File: src/rtl/lzx_cmp_pkg.sv
// Shared encodings for the lzx 4-bit magnitude comparator.
// Result vectors are ordered {gt, eq, lt}.
package lzx_cmp_pkg;

  localparam int CMP_W = 4;

  localparam logic [2:0] CMP_GT = 3'b100;
  localparam logic [2:0] CMP_EQ = 3'b010;
  localparam logic [2:0] CMP_LT = 3'b001;

endpackage

File: src/rtl/lzx_74hc85_core.sv
// Combinational 74HC85-style compare with cascade resolution.
// Operand bits decide MSB first; the cascade inputs only matter on a tie.
module lzx_74hc85_core
  import lzx_cmp_pkg::*;
(
  input  logic [CMP_W-1:0] A,
  input  logic [CMP_W-1:0] B,
  input  logic             IA_g,
  input  logic             IA_e,
  input  logic             IA_l,
  output logic [2:0]       o_res
);

  logic w_dec;
  logic w_gt;

  always_comb begin
    w_dec = 1'b0;
    w_gt  = 1'b0;
    for (int i = CMP_W - 1; i >= 0; i--) begin
      if (!w_dec && (A[i] != B[i])) begin
        w_dec = 1'b1;
        w_gt  = A[i];
      end
    end
  end

  // Tie with IA_e low: both-high gives 000, both-low gives 101.
  always_comb begin
    o_res = CMP_EQ;
    if (w_dec) begin
      o_res = w_gt ? CMP_GT : CMP_LT;
    end else if (IA_e) begin
      o_res = CMP_EQ;
    end else begin
      o_res = {~IA_l, 1'b0, ~IA_g};
    end
  end

endmodule

File: src/rtl/lzx_74hc85.sv
// Registered 4-bit magnitude comparator with cascade inputs.
// One cycle of latency; synchronous active-high reset clears all flags.
module lzx_74hc85
  import lzx_cmp_pkg::*;
(
  input  logic             clk,
  input  logic             rst,
  input  logic [CMP_W-1:0] A,
  input  logic [CMP_W-1:0] B,
  input  logic             IA_g,
  input  logic             IA_e,
  input  logic             IA_l,
  output logic             QA_g,
  output logic             QA_e,
  output logic             QA_l
);

  logic [2:0] w_res;
  logic [2:0] r_q;

  lzx_74hc85_core u_core (
    .A     (A),
    .B     (B),
    .IA_g  (IA_g),
    .IA_e  (IA_e),
    .IA_l  (IA_l),
    .o_res (w_res)
  );

  always_ff @(posedge clk) begin
    if (rst) begin
      r_q <= 3'b000;
    end else begin
      r_q <= w_res;
    end
  end

  assign QA_g = r_q[2];
  assign QA_e = r_q[1];
  assign QA_l = r_q[0];

endmodule

File: config.mk
export PLATFORM = asap7
export DESIGN_NAME = lzx_74hc85
export DESIGN_NICKNAME = d
export VERILOG_FILES = /design/src/rtl/lzx_cmp_pkg.sv /design/src/rtl/lzx_74hc85_core.sv /design/src/rtl/lzx_74hc85.sv
export SDC_FILE = /design/constraint.sdc
export NUM_CORES = 1
export LEC_CHECK = 0
export BUFFER_PORTS_ARGS = -buffer_cell BUFx2_ASAP7_75t_R
export CORE_AREA = 1 1 5.1 5.3
export CORNER = TC
export CTS_CLUSTER_DIAMETER = 50
export DETAILED_ROUTE_END_ITERATION = 6
export DIE_AREA = 0 0 6.1 6.3
export PLACE_DENSITY_LB_ADDON = 0.15
export SYNTH_ARGS = -nofsm -noshare
export SYNTH_HDL_FRONTEND = slang
export SYNTH_SLANG_ARGS = --single-unit
export TNS_END_PERCENT = 10
File: constraint.sdc
# times in ps, capacitances in fF
create_clock -name clk -period 370 [get_ports clk]
set_input_delay 37 -clock clk [delete_from_list [all_inputs] [get_ports clk]]
set_output_delay 37 -clock clk [all_outputs]
set_load 2 [all_outputs]
==> results.sh, run 1 <==
export IMPL_synth_comb_area_leader="compound AO/OA/AOI/OAI gates"
export IMPL_initial_core_util_pct=23.2
export IMPL_synth_compound_area_share_pct=28.0
export IMPL_synth_simple_area_share_pct=21.8
export IMPL_critPathRequiredTime_ps=333
export IMPL_fmax_mhz=6690
export IMPL_dpl_hpwl_microns=63.5
export IMPL_synthTopCellsByArea="DFFHQNx1, INVx1, XNOR2x1"
export IMPL_root_buffer="BUFx2"
export IMPL_hold_viol=0
export IMPL_clockBufferDepth=2
export IMPL_drc=0
export IMPL_synth_adder_area_share_pct=0
export IMPL_routabilityCongestion=0.461
export IMPL_rsz0062_at_grt="false"
export IMPL_diodes=0
export IMPL_core_area_sq_um=16.4
export IMPL_holdPathEnd="r_q[0]"
export IMPL_ys_types=17
export IMPL_io_pins=16
export IMPL_design_area_sq_um=6.07
export IMPL_fp_dieW_microns=6.10
export IMPL_grt_pass1_wl_microns=129
export IMPL_cts_resized=0
export IMPL_numCtsBuffers=3
export IMPL_via_count=327
export IMPL_finalCritPeriodShare_pct=40.4
export IMPL_finalMaxSlewViolations=0
export IMPL_die_h_microns=6.30
export IMPL_hold_buffers=0
export IMPL_synth_area_leader_cell="DFFHQNx1"
export IMPL_crit_path_end_kind="primary output"
export IMPL_vias_per_cell=3.94
export IMPL_top_regs="r_q (3)"
export IMPL_status="complete, no violations"
export IMPL_cts_sinks=3
export IMPL_power_total_mw=0.0375
export IMPL_top_register="r_q"
export IMPL_syn_area_per_cell_sq_um=0.112
export IMPL_h_tree_depth=1
export IMPL_layout_commonest_cell="BUFx2"
export IMPL_clkSlewWorstSetupHoldPaths_ps=10
export IMPL_leakagePower_nw=4.16
export IMPL_critPathKind="flip-flop to primary output"
export IMPL_grt_pass1_vias=354
export IMPL_die_area_sq_um=38.4
export IMPL_netlist_area_leader_share_pct=23.0
export IMPL_syn_nets=47
export IMPL_postCtsSetupBuffers=0
export IMPL_num_rows=15
export IMPL_layout_common_cells="BUFx2, INVx1, DFFHQNx1"
export IMPL_powerDensity_nw_per_um2=6190
export IMPL_vdd_ir_drop_max_mv=1.54
export IMPL_min_path_type="input port to flip-flop"
export IMPL_startpoint_type="flip-flop"
export IMPL_synth_seq_cells=3
export IMPL_hold_ws_ps=19.8
export IMPL_yosysSeqAreaShare_pct=23.0
export IMPL_grt_total_usage_pct=2.77
export IMPL_slew_headroom_pct=89.8
export IMPL_ys_warn_count=1
export IMPL_crit_path_start="r_q[1]"
export IMPL_cp_max_fo=1
export IMPL_synth_xor_area_share_pct=13.4
export IMPL_hp_start="rst"
export IMPL_drt_first_iter_violations=10
export IMPL_min_period_ps=149
export IMPL_drt_total_wl_microns=66
export IMPL_first_pass_iters=2
export IMPL_wl_per_cell_microns=0.795
export IMPL_worstMarginPinSlew_ps=32.7
export IMPL_cts_tree="done"
export IMPL_syn_cell_area_sq_um=3.81
export IMPL_io_buffers=15
export IMPL_synthFlopType="DFFHQNx1"
export IMPL_drive_gt1_share_pct=52.8
export IMPL_syn_inst=34
export IMPL_finalSetupViolCount=0
export IMPL_cap_violations=0
export IMPL_placed_area_sq_um=5.77
export IMPL_hold_depth=2
export IMPL_drtAntennaViolNets=0
export IMPL_largest_reg_flops=3
export IMPL_synthArstFlopShare_pct=0
export IMPL_area_growth_pct=59.4
export IMPL_crit_arrival_ps=112
export IMPL_grt_overflow_total=0
export IMPL_grt_max_degree=5
export IMPL_fin_nets=67
export IMPL_final_setup_tns_ps=0
[worst max-delay path by stage]
stage,end,depth (start not counted),slack [ps]
floorplan,r_q[1],4,210
global placement,r_q[1],5,184
finish,QA_e,2,221
detailed placement,r_q[1],5,183
CTS,QA_e,2,219
global route,QA_l,2,215
[cells in the mapped netlist (all sizes together) (2+ instances only)]
library cell and n:
AND2 2, AND3 2, DFFHQN 3, INV 12
OR2 3, XNOR2 2
[critical path, stage by stage, from the launching register on]
cell and delay [ps]:
DFFHQNx1 48, INVx1 9, BUFx2 21
[report_power, final]
group / leakage [nW] / switching, mW / total [mW] / internal (mW)
Clock: 0.273 / 0.00497 / 0.0157 / 0.0108
Combinational: 3.21 / 0.00494 / 0.0110 / 0.00607
Sequential: 0.675 / 0.000174 / 0.0108 / 0.0106
Total: 4.16 / 0.0101 / 0.0375 / 0.0274
[cell families after synthesis]
family,count (synthesis)
buffers and inverters,12
XOR/XNOR,3
AO/OA/AOI/OAI,7
flip-flops,3
AND/OR/NAND/NOR,9
[layout make-up]
type                    instances  area [sq um]
multi-input cells              19          2.41
flip-flops and latches          3         0.875
well taps                      30         0.875
inverters                      12         0.525
fillers                       102          10.3
repair buffers                 15          1.09
clock buffers                   4         0.292
[metrics by stage]
stage               setup WS (ps)  std cells  util [%]
global placement              184         79      35.2
CTS                           219         83      37.0
detailed placement            183         79      35.2
global route                  215         83      37.0
floorplan                     210         34         -
finish                        221         83      37.0
[per-layer routing]
metal,global-route usage (%),up-vias,routed length (microns)
M7,0,-,0
M3,4.07,26,27
M6,0,0,0
M1,-,145,-
M5,3.48,0,9
M4,1.83,11,10
M2,4.71,145,18
No activity file was read; power rests on OpenSTA's default activity.
==> inputs of run 2 (changes only) <==
--- a/config.mk
+++ b/config.mk
@@ -5,6 +5,7 @@
 export SDC_FILE = /design/constraint.sdc
 export NUM_CORES = 1
 export LEC_CHECK = 0
+export ABC_AREA = 1
 export BUFFER_PORTS_ARGS = -buffer_cell BUFx2_ASAP7_75t_R
 export CORE_AREA = 1 1 5.1 5.3
 export CORNER = TC
==> constraint.sdc (replaced) <==
# times in ps, capacitances in fF
create_clock -name clk -period 125 [get_ports clk]
set_input_delay 12.5 -clock clk [delete_from_list [all_inputs] [get_ports clk]]
set_output_delay 12.5 -clock clk [all_outputs]
set_load 2 [all_outputs]
==> results.sh, run 2 <==
export IMPL_clockBufferDepth=2
export IMPL_syn_cell_area_sq_um=4.71
export IMPL_grt_pass1_vias=418
export IMPL_crit_path_end_kind="primary output"
export IMPL_cp_max_fo=1
export IMPL_die_area_sq_um=38.4
export IMPL_multi_input_area_sq_um=3.27
export IMPL_area_growth_pct=61.0
export IMPL_synth_area_leader_cell="DFFHQNx1"
export IMPL_yosys_top_cells_count="INVx1, NAND2x1, NAND3x1, NOR2x1"
export IMPL_yosysSeqAreaShare_pct=18.6
export IMPL_leakagePower_nw=5.30
export IMPL_hold_ws_ps=2.72
export IMPL_syn_area_per_cell_sq_um=0.112
export IMPL_top_register="r_q"
export IMPL_syn_inst=42
export IMPL_cts_sinks=3
export IMPL_root_buffer="BUFx2"
export IMPL_slew_headroom_pct=87.6
export IMPL_synthFlopType="DFFHQNx1"
export IMPL_ys_warn_count=1
export IMPL_grt_total_usage_pct=3.37
export IMPL_synthTopCellsByArea="DFFHQNx1, NAND3x1, INVx1"
export IMPL_layout_common_cells="BUFx2, INVx1, BUFx3"
export IMPL_io_pins=16
export IMPL_netlist_area_leader_share_pct=18.6
export IMPL_cts_tree="done"
export IMPL_vdd_ir_drop_max_mv=3.87
export IMPL_clkSlewWorstSetupHoldPaths_ps=10
export IMPL_grt_overflow_total=0
export IMPL_finalSetupViolCount=0
export IMPL_via_count=399
export IMPL_startpoint_type="flip-flop"
export IMPL_final_setup_tns_ps=0
export IMPL_drt_total_wl_microns=84
export IMPL_postCtsSetupBuffers=0
export IMPL_numCtsBuffers=3
export IMPL_syn_nets=55
export IMPL_first_pass_iters=2
export IMPL_fin_nets=81
export IMPL_synth_most_common_cell="INVx1"
export IMPL_drtAntennaViolNets=0
export IMPL_drt_first_iter_violations=3
export IMPL_vias_per_cell=4.11
export IMPL_power_total_mw=0.130
export IMPL_powerDensity_nw_per_um2=17100
export IMPL_h_tree_depth=1
export IMPL_initial_core_util_pct=28.7
export IMPL_cap_violations=0
export IMPL_die_h_microns=6.30
export IMPL_crit_path_start="r_q[0]"
export IMPL_grt_pass1_wl_microns=155
export IMPL_dpl_hpwl_microns=74.6
export IMPL_io_buffers=15
export IMPL_num_rows=15
export IMPL_critPathKind="flip-flop to primary output"
export IMPL_worstMarginPinSlew_ps=39.6
export IMPL_hold_viol=0
export IMPL_critPathRequiredTime_ps=113
export IMPL_grt_max_degree=5
export IMPL_fp_dieW_microns=6.10
export IMPL_drc=0
export IMPL_hp_start="IA_e"
export IMPL_core_area_sq_um=16.4
export IMPL_rsz0062_at_grt="true"
export IMPL_fillers=102
export IMPL_wl_per_cell_microns=0.866
export IMPL_diodes=0
export IMPL_final_util_pct=46.2
export IMPL_layout_commonest_cell="BUFx2"
export IMPL_drive_gt1_share_pct=43.3
export IMPL_status="complete, no violations"
export IMPL_min_path_type="input port to flip-flop"
export IMPL_largest_reg_flops=3
export IMPL_min_period_ps=124
export IMPL_fmax_mhz=8070
export IMPL_seq_area_sq_um=0.875
export IMPL_ys_types=13
export IMPL_routabilityCongestion=0.458
export IMPL_synthArstFlopShare_pct=0
export IMPL_top_regs="r_q (3)"
export IMPL_finalMaxSlewViolations=0
export IMPL_crit_arrival_ps=111
export IMPL_finalCritPeriodShare_pct=99.1
export IMPL_synth_seq_cells=3
-- run 2: cell types whose count changed in the layout (fill, tap and decap cells not counted), moves of 2 or more --
cell,change
BUFx3,+7
NAND3x1,+4
NOR2x1,+4
NAND2x1,+3
OAI21x1,+3
AND2x2,-2
AND3x1,-2
AOI22x1,+2
BUFx2,-2
OR2x2,-2
XNOR2x1,-2
XOR2x2,+2
-- run 2: repair_timing --
action | 4_1_cts | 5_1_grt
hold buffers | 1 | 0
resized for setup | 3 | 0
hold endpoints to repair | 2 | 0
setup endpoints to repair | 3 | 3
pin swaps | 0 | 0
-- run 2: critical path, stage by stage, from the launching register on --
cell and delay (ps):
DFFHQNx1 48, INVx1 9, BUFx3 19
-- run 2: power breakdown --
part / internal (mW) / switching [mW]
Combinational: 0.0247 / 0.0261
Clock: 0.0319 / 0.0151
Sequential: 0.0313 / 0.000512
-- run 2: worst paths after layout --
path                  endpoint  slack [ps]  depth (start not counted)
worst max-delay path      QA_l           1                          2
worst min-delay path    r_q[1]           3                          2
-- run 2: final cells by class --
type / count / area share [%]
clock buffers: 4 / 3.85
inverters: 13 / 7.50
multi-input cells: 26 / 43.1
flip-flops and latches: 3 / 11.5
well taps: 30 / 11.5
repair buffers: 21 / 22.5
-- run 2: layer usage --
layer / wire, microns / GRT usage [%] / vias up / part of all wire (%)
M1: - / - / 180 / -
M2: 24 / 5.52 / 188 / 29
M3: 40 / 6.10 / 20 / 48
M4: 8 / 1.03 / 11 / 9.5
M5: 9 / 4.03 / 0 / 11
M6: 0 / 0 / 0 / 0
M7: 0 / 0 / - / 0
-- run 2: cells by family after synthesis --
family / count (synthesis) / share of synthesized area [%]
simple gates: 14 / 34.1
buf+inv: 13 / 12.1
compound gates: 8 / 21.7
xor+xnor: 4 / 13.6
flops: 3 / 18.6
-- run 2: per-stage QoR --
stage	area (sq um)	worst slack, ps	instances
6_report	7.58	1.10	97
5_1_grt	7.58	-3.23	97
4_1_cts	7.58	-0.225	97
3_5_place_dp	7.17	-28.3	92
3_3_place_gp	7.17	-25.8	92
2_1_floorplan	4.71	2.05	42
==> inputs of run 3 (changes only) <==
--- a/config.mk
+++ b/config.mk
@@ -13,7 +13,10 @@
 export DETAILED_ROUTE_END_ITERATION = 6
 export DIE_AREA = 0 0 6.1 6.3
 export PLACE_DENSITY_LB_ADDON = 0.15
+export SETUP_SLACK_MARGIN = 10.0
 export SYNTH_ARGS = -nofsm -noshare
 export SYNTH_HDL_FRONTEND = slang
+export SYNTH_HIERARCHICAL = 1
+export SYNTH_MINIMUM_KEEP_SIZE = 0
 export SYNTH_SLANG_ARGS = --single-unit
 export TNS_END_PERCENT = 10
==> results.sh, run 3 <==
export IMPL_status="complete, no violations"
export IMPL_dp_slack_ps=-31.0
export IMPL_layout_commonest_cell="BUFx2"
export IMPL_hp_start="rst"
export IMPL_min_period_ps=122
export IMPL_root_buffer="BUFx2"
export IMPL_grt_pass1_vias=434
export IMPL_slew_headroom_pct=90.1
export IMPL_dpl_hpwl_microns=71.2
export IMPL_top_register="r_q"
export IMPL_cts_sinks=3
export IMPL_synth_area_leader_cell="NOR2x1"
export IMPL_power_total_mw=0.127
export IMPL_drc=0
export IMPL_wl_m2_microns=24
export IMPL_grt_max_degree=5
export IMPL_syn_area_per_cell_sq_um=0.100
export IMPL_drt_total_wl_microns=77
export IMPL_cts_tree="done"
export IMPL_routabilityCongestion=0.469
export IMPL_syn_inst=48
export IMPL_grt_pass1_wl_microns=144
export IMPL_min_path_type="input port to flip-flop"
export IMPL_worst_slack_ps=2.67
export IMPL_ys_types=14
export IMPL_cap_violations=0
export IMPL_postCtsSetupBuffers=0
export IMPL_critPathRequiredTime_ps=113
export IMPL_leakagePower_nw=5.95
export IMPL_synthTopCellsByArea="NOR2x1, DFFHQNx1, NAND2x1"
export IMPL_numCtsBuffers=3
export IMPL_place_inst=97
export IMPL_io_pins=16
export IMPL_initial_core_util_pct=29.3
export IMPL_holdPathEnd="r_q[2]"
export IMPL_h_tree_depth=1
export IMPL_final_util_pct=47.6
export IMPL_clockBufferDepth=2
export IMPL_hold_viol=0
export IMPL_vias_per_cell=3.97
export IMPL_hold_depth=3
export IMPL_powerDensity_nw_per_um2=16300
export IMPL_cp_max_fo=1
export IMPL_drive_gt1_share_pct=50.0
export IMPL_crit_path_end_kind="primary output"
export IMPL_critPathKind="flip-flop to primary output"
export IMPL_largest_reg_flops=3
export IMPL_die_area_sq_um=38.4
export IMPL_netlist_area_leader_share_pct=21.8
export IMPL_area_growth_pct=62.1
export IMPL_m4_length_microns=9
export IMPL_die_h_microns=6.30
export IMPL_via_count=405
export IMPL_startpoint_type="flip-flop"
export IMPL_wl_per_cell_microns=0.755
export IMPL_crit_arrival_ps=110
export IMPL_fp_dieW_microns=6.10
export IMPL_synthFlopType="DFFHQNx1"
export IMPL_synth_most_common_cell="NOR2x1"
export IMPL_grt_total_usage_pct=2.92
export IMPL_fmax_mhz=8170
export IMPL_grt_overflow_total=0
export IMPL_diodes=0
export IMPL_worstMarginPinSlew_ps=31.6
export IMPL_synth_seq_cells=3
export IMPL_drt_first_iter_violations=1
export IMPL_rsz0062_at_grt="true"
export IMPL_num_rows=15
export IMPL_layout_common_cells="BUFx2, NOR2x1, BUFx3"
export IMPL_yosysSeqAreaShare_pct=18.2
export IMPL_drtAntennaViolNets=0
export IMPL_finalMaxSlewViolations=0
export IMPL_fin_cells=102
export IMPL_fin_nets=86
export IMPL_syn_nets=61
export IMPL_top_regs="r_q (3)"
export IMPL_yosys_top_cells_count="NOR2x1, INVx1, NAND2x1"
export IMPL_finalCritPeriodShare_pct=97.9
export IMPL_io_buffers=15
export IMPL_syn_cell_area_sq_um=4.81
export IMPL_ys_warn_count=33
export IMPL_finalSetupViolCount=0
export IMPL_core_area_sq_um=16.4
export IMPL_clkSlewWorstSetupHoldPaths_ps=9
export IMPL_m3WireLength_microns=33
export IMPL_first_pass_iters=2
export IMPL_synthArstFlopShare_pct=0
export IMPL_vdd_ir_drop_max_mv=7.39
run 3: cell families after synthesis:
kind of cell | synth area share, %
compound gates | 24.2
buf+inv | 14.2
flops | 18.2
simple gates | 43.3
run 3: per-stage QoR:
step | TNS, ps | hold WS (ps) | cell area (sq um)
global placement | -90.4 | 32.1 | 7.17
detailed placement | -89.9 | 32.7 | 7.17
floorplan | -2.86 | 9.57 | 4.86
CTS | 0 | 11.3 | 7.58
global route | -3.82 | 12.1 | 7.80
finish | 0 | 11.2 | 7.80
run 3: layer usage:
| layer | vias to the layer above | track usage, % | part of all wire [%] |
|---|---|---|---|
| M7 | - | 0 | 0 |
| M6 | 0 | 0 | 0 |
| M5 | 0 | 2.72 | 13 |
| M4 | 9 | 1.95 | 12 |
| M3 | 18 | 4.72 | 43 |
| M2 | 186 | 5.30 | 31 |
| M1 | 192 | - | - |
run 3: layout make-up:
| class | count | area (sq um) |
|---|---|---|
| fill | 97 | 8.60 |
| timing repair buffer | 20 | 1.69 |
| sequential | 3 | 0.875 |
| tap | 30 | 0.875 |
| multi-input combinational | 32 | 3.31 |
| clock buffer | 4 | 0.292 |
| inverter | 13 | 0.758 |
run 3: power breakdown:
part           internal [mW]  leakage (nW)  switching, mW  total (mW)
clock network         0.0318         0.273         0.0138      0.0457
logic                 0.0228          5.00         0.0269      0.0497
registers             0.0310         0.675       0.000476      0.0315
total                 0.0857          5.95         0.0412       0.127
run 3: critical path: stages (launching register included):
cell      delay [ps]
DFFHQNx1          48
INVx1              9
BUFx3             19
run 3: worst max-delay path by stage:
stage | startpoint | end | slack, ps
finish | r_q[2] | QA_g | 3
global route | r_q[2] | QA_g | -2
CTS | r_q[2] | QA_g | 2
global placement | A[3] | r_q[1] | -32
floorplan | B[1] | r_q[1] | -2
detailed placement | A[3] | r_q[1] | -31
run 3: repair_timing:
action                                  in CTS  in global routing
endpoints found under the hold margin        3                  0
endpoints found under the setup margin       4                  6
gates resized for setup                      3                 10
hold buffers                                 1                  0
pin swaps                                    0                 10
